==> src/rtl/shift_add_mul.sv <==
// shift_add_mul: unsigned sequential shift-and-add multiplier.
//
// The multiplicand sits in a 2*SIZE-bit left-shifting register and the multiplier
// in a SIZE-bit right-shifting register. In each RUN cycle the shifted
// multiplicand is added into the accumulator when the current multiplier LSB is 1.
// Every multiply takes exactly SIZE iterations; there is no early exit.
//
// Ports:
//   clk     : system clock; all state updates on the rising edge
//   reset   : asynchronous active-low reset
//   start   : request to begin a multiply; sampled only in IDLE
//   a       : SIZE-bit multiplicand, captured when start is accepted
//   b       : SIZE-bit multiplier, captured when start is accepted
//   busy    : high while the iterations run
//   done    : one-cycle pulse when product is updated
//   product : 2*SIZE-bit result; holds the last result until the next one lands
module shift_add_mul #(
  parameter int SIZE = 4
) (
  input  logic              clk,
  input  logic              reset,
  input  logic              start,
  input  logic [SIZE-1:0]   a,
  input  logic [SIZE-1:0]   b,
  output logic              busy,
  output logic              done,
  output logic [2*SIZE-1:0] product
);

  localparam int CNT_W = $clog2(SIZE) + 1;
  localparam logic [CNT_W-1:0] LAST_CNT = CNT_W'(SIZE - 1);

  typedef enum logic [1:0] {
    IDLE = 2'd0,
    RUN  = 2'd1,
    DONE = 2'd2
  } state_t;

  state_t state, state_nxt;

  logic [2*SIZE-1:0] mcand;
  logic [SIZE-1:0]   mplier;
  logic [2*SIZE-1:0] acc;
  logic [CNT_W-1:0]  cnt;
  logic [2*SIZE-1:0] acc_nxt;
  logic              last_iter;

  // Both operands are unsigned and SIZE bits wide, so the running sum always
  // fits in 2*SIZE bits and no carry out is lost.
  assign acc_nxt   = acc + (mplier[0] ? mcand : '0);
  assign last_iter = (cnt == LAST_CNT);

  always_ff @(posedge clk or negedge reset) begin
    if (!reset) begin
      state <= IDLE;
    end else begin
      state <= state_nxt;
    end
  end

  always_comb begin
    state_nxt = state;
    busy      = 1'b0;
    done      = 1'b0;
    case (state)
      IDLE: begin
        if (start) state_nxt = RUN;
      end
      RUN: begin
        busy = 1'b1;
        if (last_iter) state_nxt = DONE;
      end
      DONE: begin
        done      = 1'b1;
        state_nxt = IDLE;
      end
      default: state_nxt = IDLE;
    endcase
  end

  always_ff @(posedge clk or negedge reset) begin
    if (!reset) begin
      mcand   <= '0;
      mplier  <= '0;
      acc     <= '0;
      cnt     <= '0;
      product <= '0;
    end else begin
      case (state)
        IDLE: begin
          if (start) begin
            mcand  <= {{SIZE{1'b0}}, a};
            mplier <= b;
            acc    <= '0;
            cnt    <= '0;
          end
        end
        RUN: begin
          acc    <= acc_nxt;
          mcand  <= mcand << 1;
          mplier <= mplier >> 1;
          cnt    <= cnt + CNT_W'(1);
          // The final add is folded straight into product so it is valid
          // in the same cycle done is raised.
          if (last_iter) product <= acc_nxt;
        end
        default: ;
      endcase
    end
  end

endmodule

==> config.mk <==
export PLATFORM = asap7
export DESIGN_NAME = shift_add_mul
export DESIGN_NICKNAME = d
export VERILOG_FILES = /design/src/rtl/shift_add_mul.sv
export SDC_FILE = /design/constraint.sdc
export NUM_CORES = 1
export LEC_CHECK = 0
export BUFFER_PORTS_ARGS = -buffer_cell BUFx2_ASAP7_75t_R
export CELL_PAD_IN_SITES_DETAIL_PLACEMENT = 0
export CELL_PAD_IN_SITES_GLOBAL_PLACEMENT = 1
export CORE_MARGIN = 2
export CORE_UTILIZATION = 50
export CORNER = BC
export CTS_CLUSTER_SIZE = 14
export DETAILED_ROUTE_END_ITERATION = 8
export PLACE_DENSITY = 0.81
export REMOVE_ABC_BUFFERS = 1
export SYNTH_ARGS = -nofsm -noshare
export SYNTH_HDL_FRONTEND = slang
export SYNTH_SLANG_ARGS = --single-unit
==> constraint.sdc <==
# times in ps, capacitances in fF
create_clock -name clk -period 505 [get_ports clk]
set_clock_uncertainty 20 [all_clocks]
set_input_delay 25.25 -clock clk [delete_from_list [all_inputs] [get_ports clk]]
set_output_delay 25.25 -clock clk [all_outputs]
set_load 5 [all_outputs]
==> Word-level counts from Yosys, hierarchy flattened <==
Cells that the tools add are included.
{ "word_totals": {"reg_bits": 33, "latch_bits": 0, "ramBits": 0, "rom_bits": 0, "in_bits": 11, "output_inout_bits": 10, "wordCells": 32, "mem_count": 0} }
{ "op_classes": {"addsub": 2, "mul": 0, "div_mod_pow": 0, "order_cmp": 0, "eq_ne": 5, "n_shift": 0, "mux": 14, "bitwise_logic": 0, "reduce_logical": 5} }
{ "op_table": {"columns": ["operator", "n"], "rows": [
  ["$pmux 8 s2", 2],
  ["$mux 8", 3],
  ["$add 8x8->8", 1],
  ["$pmux 4 s2", 1],
  ["$pmux 3 s2", 1],
  ["$reduce_and 2->1", 3],
  ["$mux 2", 2],
  ["$mux 4", 1],
  ["$ne 2x2->1 const B", 2],
  ["$pmux 2 s2", 1],
  ["$add 3x1->3 const B", 1],
  ["$eq 3x2->1 const B", 1],
  ["$mux 3", 1],
  ["$eq 2x1->1 const B", 1],
  ["$eq 2x2->1 const B", 1],
  ["$logic_not 2->1", 1],
  ["$mux 1", 2],
  ["$reduce_bool 2->1", 1]
]} }

==> Logic depth before layout (Yosys ltp) <==
Gate-level depths: netlist (run 1).
{ "logic_depth": {"depth_word": 3, "mapped_depth": 11, "depth_no_buf": 9} }

==> Worst setup path after synthesis (run 1) <==
Ideal clock, no wire load.
{ "synth_path": {"path_type": "register -> register", "startpoint": "register mplier[0]", "endpoint": "register acc[6]", "setup_ps": 14.9, "arrival_ps": 244.0, "required_ps": 470.1, "setup_slack_ps": 226.1, "path_stages_with_launch": 12, "n_path_buf": 2, "period_less_slack_ps": 278.9, "cell_sequence": "DFFASRHQNx1 BUFx6f BUFx4f OR2x2 FAx1 INVx1 AO21x1 AO21x1 OA21x2 OA22x2 XNOR2x2 AO32x1"} }
{ "synth_via": {"elab_chain_cells": 3} }
{ "synth_rtl": {"columns": ["item", "line", "rtl"], "rows": [
  ["from (decl)", "42", "logic [SIZE-1:0] mplier;"],
  ["from (signal assigned)", "101", "mplier <= mplier >> 1;"],
  ["$mux 8", "50", "assign acc_nxt = acc + (mplier[0] ? mcand : '0);"],
  ["$add 8x8->8", "50", null],
  ["$pmux 8 s2", "89", "case (state)"],
  ["to (signal assigned)", "99", "acc <= acc_nxt;"],
  ["to (decl)", "43", "logic [2*SIZE-1:0] acc;"]
]} }
No other way between the ends.
A chain may end at the register's enable or synchronous reset.

==> Worst setup path after layout (run 1) <==
Ends and elaborated chain as after synthesis.

==> metrics.cfg, run 1 <==
[pwr]
power_density_mw_per_mm2 = 20150
ir_drop_mv = 3.026
clkPwrFrac = 0.083
seqPwrFrac = 0.346
p_leak_nw = 16.20
p_sw_uw = 297.5
pwr-share-comb = 0.571
intPower_uw = 388.4
switching_share = 0.4338

[yosys]
synth.area.top_cells = DFFASRHQNx1 (42%), XNOR2x2 (5.4%), AO21x1 (4.7%)
synth_seq_area_share = 0.4241
avgSynthCellArea_um2 = 0.1425
yosys_warnings = 1
netlist_instances = 207
yosysTopAreaCellShare = 0.4241
yosysUniqueCellTypes = 32
syn-cell-area_um2 = 29.50
yosysTopAreaCell = DFFASRHQNx1
ys_seq_elements = 33

[cts]
cts_tree = built
h-tree-depth = 2
cts_sinks = 33
cts_setup_buffers = 0
clock_latency_ps = 38
path_clk_slew_ps = 21
cts-buffers-inserted = 5
cts-root-buf = BUFx2
cts.path.max_buffers = 2

[global_route]
grt_pass1_vias = 1779
grt_use_total = 0.04724
grt_pass1_wl_um = 843
grt_max_degree = 34
overflow = 0

[die]
die_w_um = 11.68
io_pins = 21
core_um2 = 55.51
start_util = 0.5314
fp.dieH_um = 11.68
rows = 27
die_area_um2 = 136.4

[setup_path]
startpoint_type = flip-flop
rrSetupSlack_ps = 175
required_ps = 510
crit_type = flip-flop to flip-flop
reg2reg_depth = 9
worst_ep_arrival_time_ps = 335
reg2reg_to = acc[6]$_DFFE_PN0P_
worstReg2RegStart = mplier[0]$_DFFE_PN0P_
cp_max_fo = 21
cp-end-kind = flip-flop

[detailed_routing]
drc = 0
num_vias = 1969
drt_wl_total_um = 507
drt-vias-per-instance = 6.251
drtPass1Iterations = 2
wl_per_cell_um = 1.610
drtIter0Drc = 58
ant_nets = 0

[worst_hold_path]
min_path_cells = 4
worstHoldStart = b[3]
hold_end = mplier[3]$_DFFE_PN0P_
min_path_type = input pin to flip-flop

[timing]
rsz0062_at_grt = false
tightestPinTransition_ps = 131.2
finalSetupTns_ps = 0
fin_crit_sh = 0.6528
drv_slew = 0
setup_viol = 0
maxClockFrequency_mhz = 3033
relSlewSlack = 0.5899
hold_viol_final = 0
period_needed_ps = 329.7

[cells_and_area]
fin_area_um2 = 34.04
fin_cells = 315
diodes = 0
fin_nets = 273
syn2layout_area_growth_pct = 15.42
drive_above_1_share = 0.3410

[placement]
dp.cells = 299
place.gp.congestion = 0.5556
hpwl_um = 362
place.port_buffers = 20
dpl_cell_area_um2 = 32.78

[run_status]
status = finished clean

[job]
max_cap_viol_count = 0

==> how the worst max path moves through the flow <==
stage / start / endpoint / cells past startpoint
6_report: mplier[0]$_DFFE_PN0P_ / acc[6]$_DFFE_PN0P_ / 9
5_1_grt: mplier[0]$_DFFE_PN0P_ / acc[6]$_DFFE_PN0P_ / 9
4_1_cts: mplier[0]$_DFFE_PN0P_ / acc[6]$_DFFE_PN0P_ / 9
3_5_place_dp: mplier[0]$_DFFE_PN0P_ / acc[6]$_DFFE_PN0P_ / 9
3_3_place_gp: mplier[0]$_DFFE_PN0P_ / acc[6]$_DFFE_PN0P_ / 9
2_1_floorplan: mplier[0]$_DFFE_PN0P_ / acc[6]$_DFFE_PN0P_ / 9
==> worst max-delay path: stages (launching register included) <==
cell         delay [ps]
DFFASRHQNx1          95
OR3x2                47
FAx1                 31
INVx1                15
AO21x1               18
AO21x1               14
OA21x2               14
OA22x2               18
XNOR2x2              22
AO32x1               18
==> layer usage <==
metal  wire (um)  up-vias  track usage
M6             0        0            0
M1             -      758            -
M4            42       16      0.02025
M3           253       89      0.09361
M2           200     1106       0.1035
M5            11        0      0.01236
M7             0        -            0
==> synthesized netlist by cell type (all sizes together) <==
master     count
AND2           5
AND3           5
AO21          16
AO22           1
AO221          1
AO32           4
AOI21          9
BUF           15
DFFASRHQN     33
FA             1
INV           26
MAJ            4
NAND2         10
NOR2          12
OA21          10
OA211          7
OA22           3
OAI21          6
OAI22          6
OR2           10
OR3            4
OR4            3
OR5            1
TIEHI          1
XNOR2         13
XOR2           1
==> cell usage in the layout (no fill, tap or decap) <==
cell type | Yosys | final
AND2x2 | 5 | 5
NOR2x1 | 12 | 12
OR3x2 | 1 | 1
AO32x1 | 4 | 4
AO221x1 | 1 | 1
TIEHIx1 | 1 | 33
OR4x1 | 3 | 3
INVx1 | 26 | 26
XNOR2x2 | 10 | 10
AND3x1 | 5 | 5
OA21x2 | 10 | 10
XOR2x2 | 1 | 1
BUFx8 | 0 | 1
AOI21x1 | 9 | 9
MAJx2 | 4 | 4
AO22x2 | 1 | 1
FAx1 | 1 | 1
BUFx3 | 2 | 1
BUFx2 | 11 | 35
OA211x2 | 7 | 7
OR3x1 | 3 | 3
AO21x1 | 16 | 16
OAI22x1 | 6 | 6
OAI21x1 | 6 | 6
XNOR2x1 | 3 | 3
NAND2x1 | 10 | 10
OA22x2 | 3 | 3
OR2x2 | 9 | 9
OR5x1 | 1 | 1
DFFASRHQNx1 | 33 | 33
OR2x4 | 1 | 1
==> repair_timing <==
item	in CTS	in global routing
endpoints found under the hold margin	39	1
hold buffers	8	1
gates resized for setup	0	0
==> layout make-up <==
cell class / instances / area [um^2]
Fill cell: 310 / 21.46
Sequential cell: 33 / 12.51
Multi-Input combinational cell: 132 / 14.57
Clock buffer: 7 / 0.6124
Inverter: 26 / 1.137
Timing Repair Buffer: 30 / 2.202
Tap cell: 54 / 1.575
Tie cell: 33 / 1.443
==> power by group through the flow <==
stage / registers [mW] / clock network [mW] / logic (mW)
3_3_place_gp: 0.241 / 0 / 0.390
4_1_cts: 0.238 / 0.0577 / 0.393
2_1_floorplan: 0.231 / 0 / 0.344
6_report: 0.238 / 0.0569 / 0.391
5_1_grt: 0.243 / 0.0610 / 0.409
3_5_place_dp: 0.241 / 0 / 0.391
==> logic make-up (layout without fill, tap and decap cells) <==
kind of cell	after synthesis	count (layout)	synth area share
buffers and inverters	41	63	0.08057
AO/OA/AOI/OAI	63	63	0.2392
flip-flops	33	33	0.4241
other	1	33	0.001483
adder cells (fa/ha/maj)	5	5	0.02472
XOR/XNOR	14	14	0.07761
AND/OR/NAND/NOR	50	50	0.1522
==> registers in the layout (all words and copies together), names as in the netlist <==
name	cells
state	2
acc	8
product	8
cnt	3
mcand	8
mplier	4
==> stage by stage <==
step	utilization	hold slack [ps]	worst slack [ps]	total power, mW
6_report	0.6133	3.697	175.3	0.6860
5_1_grt	0.6133	0.9689	166.8	0.7130
4_1_cts	0.6120	1.190	177.7	0.6886
3_5_place_dp	0.5905	18.50	179.2	0.6319
3_3_place_gp	0.5905	18.97	181.9	0.6311
2_1_floorplan	-	-11.65	195.2	0.5759
Power figures use the tool's default switching activity.
==> run 2: changes to the inputs <==
--- a/config.mk
+++ b/config.mk
@@ -9,11 +9,11 @@
 export CELL_PAD_IN_SITES_DETAIL_PLACEMENT = 0
 export CELL_PAD_IN_SITES_GLOBAL_PLACEMENT = 1
 export CORE_MARGIN = 2
-export CORE_UTILIZATION = 50
+export CORE_UTILIZATION = 43
 export CORNER = BC
 export CTS_CLUSTER_SIZE = 14
 export DETAILED_ROUTE_END_ITERATION = 8
-export PLACE_DENSITY = 0.81
+export PLACE_DENSITY = 0.74
 export REMOVE_ABC_BUFFERS = 1
 export SYNTH_ARGS = -nofsm -noshare
 export SYNTH_HDL_FRONTEND = slang
==> constraint.sdc (replaced) <==
# times in ps, capacitances in fF
create_clock -name clk -period 270 [get_ports clk]
set_clock_uncertainty 20 [all_clocks]
set_input_delay 13.5 -clock clk [delete_from_list [all_inputs] [get_ports clk]]
set_output_delay 13.5 -clock clk [all_outputs]
set_load 5 [all_outputs]
==> metrics.cfg, run 2 (synthesized netlist as in run 1, its figures left out) <==
[worst_hold_path]
min_path_type = input pin to flip-flop
worstHoldStart = start
min_path_cells = 3  ; -1
hold_end = acc[5]$_DFFE_PN0P_

[cells_and_area]
fin_util = 0.5471  ; -0.06620
final_cell_mix = BUFx2 (47), DFFASRHQNx1 (33), TIEHIx1 (33)
largest_registers = acc (8), mcand (8), product (8)
drive_above_1_share = 0.4000  ; +0.05900
diodes = 0  ; unchanged
mostFrequentLayoutCell = BUFx2
syn2layout_area_growth_pct = 23.33
fin_nets = 296  ; +8.4%
fin_cells = 345  ; +9.5%

[global_route]
grt_pass1_wl_um = 921  ; +9.3%
overflow = 0  ; unchanged
grt_max_degree = 34  ; unchanged
grt_pass1_vias = 1953  ; +9.8%
grt_use_total = 0.04715  ; -0.00009092

[placement]
dp.cells = 316  ; +5.7%
place.port_buffers = 20  ; unchanged
hpwl_um = 389  ; +7.5%
place.gp.congestion = 0.5565  ; +0.16%

[run_status]
status = finished clean

[setup_path]
reg2reg_depth = 9  ; unchanged
worstReg2RegStart = mplier[0]$_DFFE_PN0P_
rrSetupSlack_ps = 10  ; -165 ps
cp_max_fo = 4  ; -81%
crit_type = flip-flop to flip-flop
reg2reg_to = acc[6]$_DFFE_PN0P_
cp-startpoint = mplier[0]$_DFFE_PN0P_
worst_ep_arrival_time_ps = 264  ; -71 ps
cp-end-kind = flip-flop
startpoint_type = flip-flop
required_ps = 275  ; -236 ps

[pwr]
p_sw_uw = 575.6  ; +93%
p_leak_nw = 18.17  ; +12%
seqPwrFrac = 0.297  ; -0.049
power_density_mw_per_mm2 = 37570  ; +86%
pwr-share-comb = 0.599  ; +0.028
ir_drop_mv = 6.388  ; +110%
fin_total_pwr_mw = 1.367  ; +99%
intPower_uw = 791.0  ; +100%
switching_share = 0.4212  ; -0.01255
clkPwrFrac = 0.105  ; +0.022

[detailed_routing]
drc = 0  ; unchanged
drt_wl_total_um = 558  ; +10%
drt-vias-per-instance = 6.096  ; -2.5%
m4WireLength_um = 46  ; +9.5%
ant_nets = 0  ; unchanged
drtPass1Iterations = 4  ; +2
wl_m2_um = 229  ; +14%
wl_per_cell_um = 1.617  ; +0.49%
num_vias = 2103  ; +6.8%
m3_length_um = 273  ; +7.9%
drtIter0Drc = 84  ; +45%

[die]
rows = 30  ; +11%
die_w_um = 12.28  ; +5.2%
fp.dieH_um = 12.28  ; +5.2%
die_area_um2 = 150.8  ; +11%
core_um2 = 66.48  ; +20%
io_pins = 21  ; unchanged
start_util = 0.4436  ; -0.08775

[cts]
cts.path.max_buffers = 2  ; unchanged
cts_sinks = 33  ; unchanged
cts-root-buf = BUFx2
path_clk_slew_ps = 23  ; +3 ps
cts-buffers-inserted = 5  ; unchanged
cts_setup_buffers = 0  ; unchanged
clock_latency_ps = 38  ; about the same
h-tree-depth = 2  ; unchanged
cts_tree = built

[timing]
tightestPinTransition_ps = 113.0  ; -18.24 ps
rsz0062_at_grt = false
fin_crit_sh = 0.9614  ; +0.3086
hold_viol_final = 0  ; unchanged
finalSetupTns_ps = 0  ; unchanged
maxClockFrequency_mhz = 3852  ; +27%
relSlewSlack = 0.6469  ; +0.05699
setup_viol = 0  ; unchanged
period_needed_ps = 259.6  ; -70.10 ps
hold_ws_ps = 2.561  ; -1.136 ps
drv_slew = 0  ; unchanged

[job]
max_cap_viol_count = 0  ; unchanged

## run 2: changes by cell type in the layout (fill, tap and decap cells not counted)
cell / before / now
INVx2: 0 / 1
BUFx4: 0 / 1
INVx1: 26 / 25
BUFx3: 1 / 11
BUFx12: 0 / 2
BUFx8: 1 / 0
BUFx2: 35 / 47
## run 2: timing repair
action,in CTS,in global routing
hold endpoints to repair,41,0
hold buffers,21,0
gates resized for setup,0,2
setup endpoints to repair,0,1
## run 2: power groups by stage
stage               Combinational, mW  Sequential, mW  Clock, mW
finish                          0.818           0.405      0.143
global route                    0.855           0.414      0.151
CTS                             0.821           0.406      0.144
detailed placement              0.810           0.412          0
global placement                0.807           0.411          0
floorplan                       0.644           0.433          0
## run 2: through the flow
step           area, um^2  worst slack [ps]
2_1_floorplan       29.66            -39.75
3_3_place_gp        33.91             16.24
3_5_place_dp        33.91             14.00
4_1_cts             36.35             4.459
5_1_grt             36.38             1.938
6_report            36.38             10.43
## run 2: final cells by class
type | instances | area (um^2)
Timing Repair Buffer | 53 | 4.053
Multi-Input combinational cell | 132 | 14.57
Fill cell | 393 | 30.11
Tie cell | 33 | 1.443
Clock buffer | 8 | 0.9040
Inverter | 26 | 1.152
Sequential cell | 33 | 12.51
Tap cell | 60 | 1.750
## run 2: routing by layer
metal	part of all wire	global-route usage	up-vias
M7	0	0	-
M6	0	0	0
M5	0.016	0.01139	0
M4	0.082	0.01983	14
M3	0.49	0.09499	83
M2	0.41	0.1030	1202
M1	-	-	804
## run 2: worst max-delay path by stage
stage	to	slack, ps	cells after the start
6_report	acc[6]$_DFFE_PN0P_	10	9
5_1_grt	acc[6]$_DFFE_PN0P_	2	9
4_1_cts	busy	4	5
3_5_place_dp	acc[6]$_DFFE_PN0P_	14	9
3_3_place_gp	acc[6]$_DFFE_PN0P_	16	9
2_1_floorplan	acc[6]$_DFFE_PN0P_	-40	9
## run 2: worst max-delay path, cell delays in order, from the launching register on
cell and delay (ps):
DFFASRHQNx1 51, OR3x2 32, FAx1 22, BUFx3 19, NAND2x1 7, MAJx2 20, OA21x2 18, OA22x2 18
XNOR2x2 21, AO32x1 18
==> run 3: changes to the inputs <==
--- a/config.mk
+++ b/config.mk
@@ -9,11 +9,11 @@
 export CELL_PAD_IN_SITES_DETAIL_PLACEMENT = 0
 export CELL_PAD_IN_SITES_GLOBAL_PLACEMENT = 1
 export CORE_MARGIN = 2
-export CORE_UTILIZATION = 43
+export CORE_UTILIZATION = 48
 export CORNER = BC
 export CTS_CLUSTER_SIZE = 14
 export DETAILED_ROUTE_END_ITERATION = 8
-export PLACE_DENSITY = 0.74
+export PLACE_DENSITY = 0.78
 export REMOVE_ABC_BUFFERS = 1
 export SYNTH_ARGS = -nofsm -noshare
 export SYNTH_HDL_FRONTEND = slang
==> constraint.sdc (replaced) <==
# times in ps, capacitances in fF
create_clock -name clk -period 240 [get_ports clk]
set_clock_uncertainty 20 [all_clocks]
set_input_delay 12 -clock clk [delete_from_list [all_inputs] [get_ports clk]]
set_output_delay 12 -clock clk [all_outputs]
set_load 5 [all_outputs]
==> metrics.cfg, run 3 (synthesized netlist as in run 1, its figures left out) <==
[global_route]
grt_pass1_wl_um = 908  ; -1.4%
m2_usage = 0.1123  ; +0.009217
grt_max_degree = 34  ; unchanged
use_m4 = 0.01906  ; -0.0007667
overflow = 0  ; unchanged
grt-busiest-layer = M2
grt_pass1_vias = 1920  ; -1.7%
grt_use_total = 0.05068  ; +0.003535
use_m3 = 0.1014  ; +0.006397

[timing]
drv_slew = 0  ; unchanged
tightestPinTransition_ps = 113.6  ; +0.5812 ps
relSlewSlack = 0.6451  ; -0.001817
rsz0062_at_grt = true
worst_slack_ps = -11.24  ; -21.67 ps
fin_crit_sh = 1.047  ; +0.08545
hold_viol_final = 0  ; unchanged
period_needed_ps = 251.2  ; -8.334 ps
maxClockFrequency_mhz = 3980  ; +3.3%
setup_viol = 5  ; +5

[detailed_routing]
m3_length_um = 275  ; +0.73%
drc = 0  ; unchanged
drtIter0Drc = 63  ; -25%
drt_wl_total_um = 556  ; -0.36%
wl_per_cell_um = 1.575  ; -2.6%
m4WireLength_um = 49  ; +6.5%
num_vias = 2146  ; +2.0%
drt-vias-per-instance = 6.079  ; -0.27%
drtPass1Iterations = 4  ; unchanged
ant_nets = 0  ; unchanged
wl_m2_um = 218  ; -4.8%

[die]
fp.dieH_um = 11.84  ; -3.6%
die_w_um = 11.84  ; -3.6%
rows = 28  ; -6.7%
core_um2 = 58.79  ; -12%
io_pins = 21  ; unchanged
die_area_um2 = 140.1  ; -7.1%
start_util = 0.5017  ; +0.05809

[cts]
path_clk_slew_ps = 24  ; about the same
cts_tree = built
cts.path.max_buffers = 2  ; unchanged
clock_latency_ps = 38  ; about the same
cts-root-buf = BUFx2
h-tree-depth = 2  ; unchanged
cts-buffers-inserted = 5  ; unchanged
cts_sinks = 33  ; unchanged

[pwr]
seqPwrFrac = 0.275  ; -0.022
pwr-share-comb = 0.622  ; +0.023
p_leak_nw = 19.34  ; +6.5%
switching_share = 0.4115  ; -0.009677
power_density_mw_per_mm2 = 42620  ; +13%
fin_total_pwr_mw = 1.594  ; +17%
clkPwrFrac = 0.103  ; -0.002
p_sw_uw = 655.9  ; +14%
intPower_uw = 937.9  ; +19%
ir_drop_mv = 7.572  ; +19%

[setup_path]
crit_type = flip-flop to flip-flop
startpoint_type = flip-flop
cp-end-kind = flip-flop
cp_max_fo = 3  ; -1
required_ps = 245  ; -30 ps
worst_ep_arrival_time_ps = 256  ; -8 ps

[cells_and_area]
largest_registers = acc (8), mcand (8), product (8)
diodes = 0  ; unchanged
final_cell_mix = BUFx2 (47), DFFASRHQNx1 (33), TIEHIx1 (33)
fin_nets = 308  ; +4.1%
seqCellArea_um2 = 12.51  ; unchanged
fill_cells = 334  ; -15%
syn2layout_area_growth_pct = 26.79
drive_above_1_share = 0.4209  ; +0.02088
mostFrequentLayoutCell = BUFx2
multi_input_area_um2 = 14.57  ; unchanged
fin_area_um2 = 37.40  ; +2.8%

[placement]
dpl_cell_area_um2 = 34.73  ; +2.4%
preCtsSetupSlack_ps = -14.11  ; -28.12 ps
place.gp.congestion = 0.5634  ; +1.2%
place.port_buffers = 20  ; unchanged
hpwl_um = 406.4  ; +4.5%

[worst_hold_path]
min_path_type = input pin to asynchronous set/reset pin

[job]
max_cap_viol_count = 0  ; unchanged

[run_status]
violations = negative setup slack
status = complete, but fails checks

## run 3: changes by cell type in the layout (fill, tap and decap cells not counted), sizes merged
cell | before | now
BUF | 61 | 73
## run 3: layout make-up
cell class                 instances  area share
timing repair buffer              65      0.1380
inverter                          26     0.03041
tap                               56     0.04366
multi-input combinational        132      0.3895
tie                               33     0.03860
clock buffer                       8     0.02534
sequential                        33      0.3345
## run 3: worst paths after layout
path                                        from                      to  slack, ps  cells after the start
setup / recovery           mplier[0]$_DFFE_PN0P_      acc[6]$_DFFE_PN0P_        -11                     10
hold / removal                             reset  product[4]$_DFFE_PN0P_        0.8                      4
setup reg to reg           mplier[0]$_DFFE_PN0P_      acc[6]$_DFFE_PN0P_        -11                     10
hold reg to reg            mplier[2]$_DFFE_PN0P_   mplier[2]$_DFFE_PN0P_         19                      1
max in group asynchronous                  reset    state[1]$_DFFE_PN0P_        169                      4
min in group clk                           start    mcand[0]$_DFFE_PN0P_          3                      5
## run 3: per-stage QoR
| step | utilization | instances | hold slack, ps | setup TNS, ps |
|---|---|---|---|---|
| after floorplan | - | 224 | -24.90 | -585.5 |
| after global placement | 0.5908 | 322 | 14.52 | -30.49 |
| after detailed placement | 0.5908 | 322 | 13.96 | -38.39 |
| after CTS | 0.6357 | 353 | 1.735 | -31.19 |
| after global routing | 0.6362 | 353 | 2.920 | -77.75 |
| final | 0.6362 | 353 | 0.8336 | -28.54 |
## run 3: power by group through the flow
stage	Combinational [mW]	Clock, mW	Sequential (mW)
floorplan	0.725	0	0.487
global placement	0.970	0	0.446
detailed placement	0.976	0	0.447
CTS	0.995	0.165	0.438
global route	1.03	0.171	0.445
finish	0.992	0.164	0.438
## run 3: worst max-delay path, stage by stage, from the launching register on
cell	delay [ps]
DFFASRHQNx1	45
BUFx3	17
OR2x2	18
FAx1	19
BUFx3	19
NAND2x1	7
MAJx2	20
OA21x2	18
OA22x2	17
XNOR2x2	21
AO32x1	17
## run 3: per-layer routing
layer | share of wire | up-vias
M1 | - | 827
M2 | 0.39 | 1202
M3 | 0.49 | 105
M4 | 0.088 | 12
M5 | 0.022 | 0
M6 | 0 | 0
M7 | 0 | -
## run 3: repair_timing
item                                    CTS  global route
endpoints found under the hold margin    41             0
setup buffers                             1             0
hold buffers                             22             0
pin swaps                                 1             0
gates resized for setup                   0             2
endpoints found under the setup margin    5             8
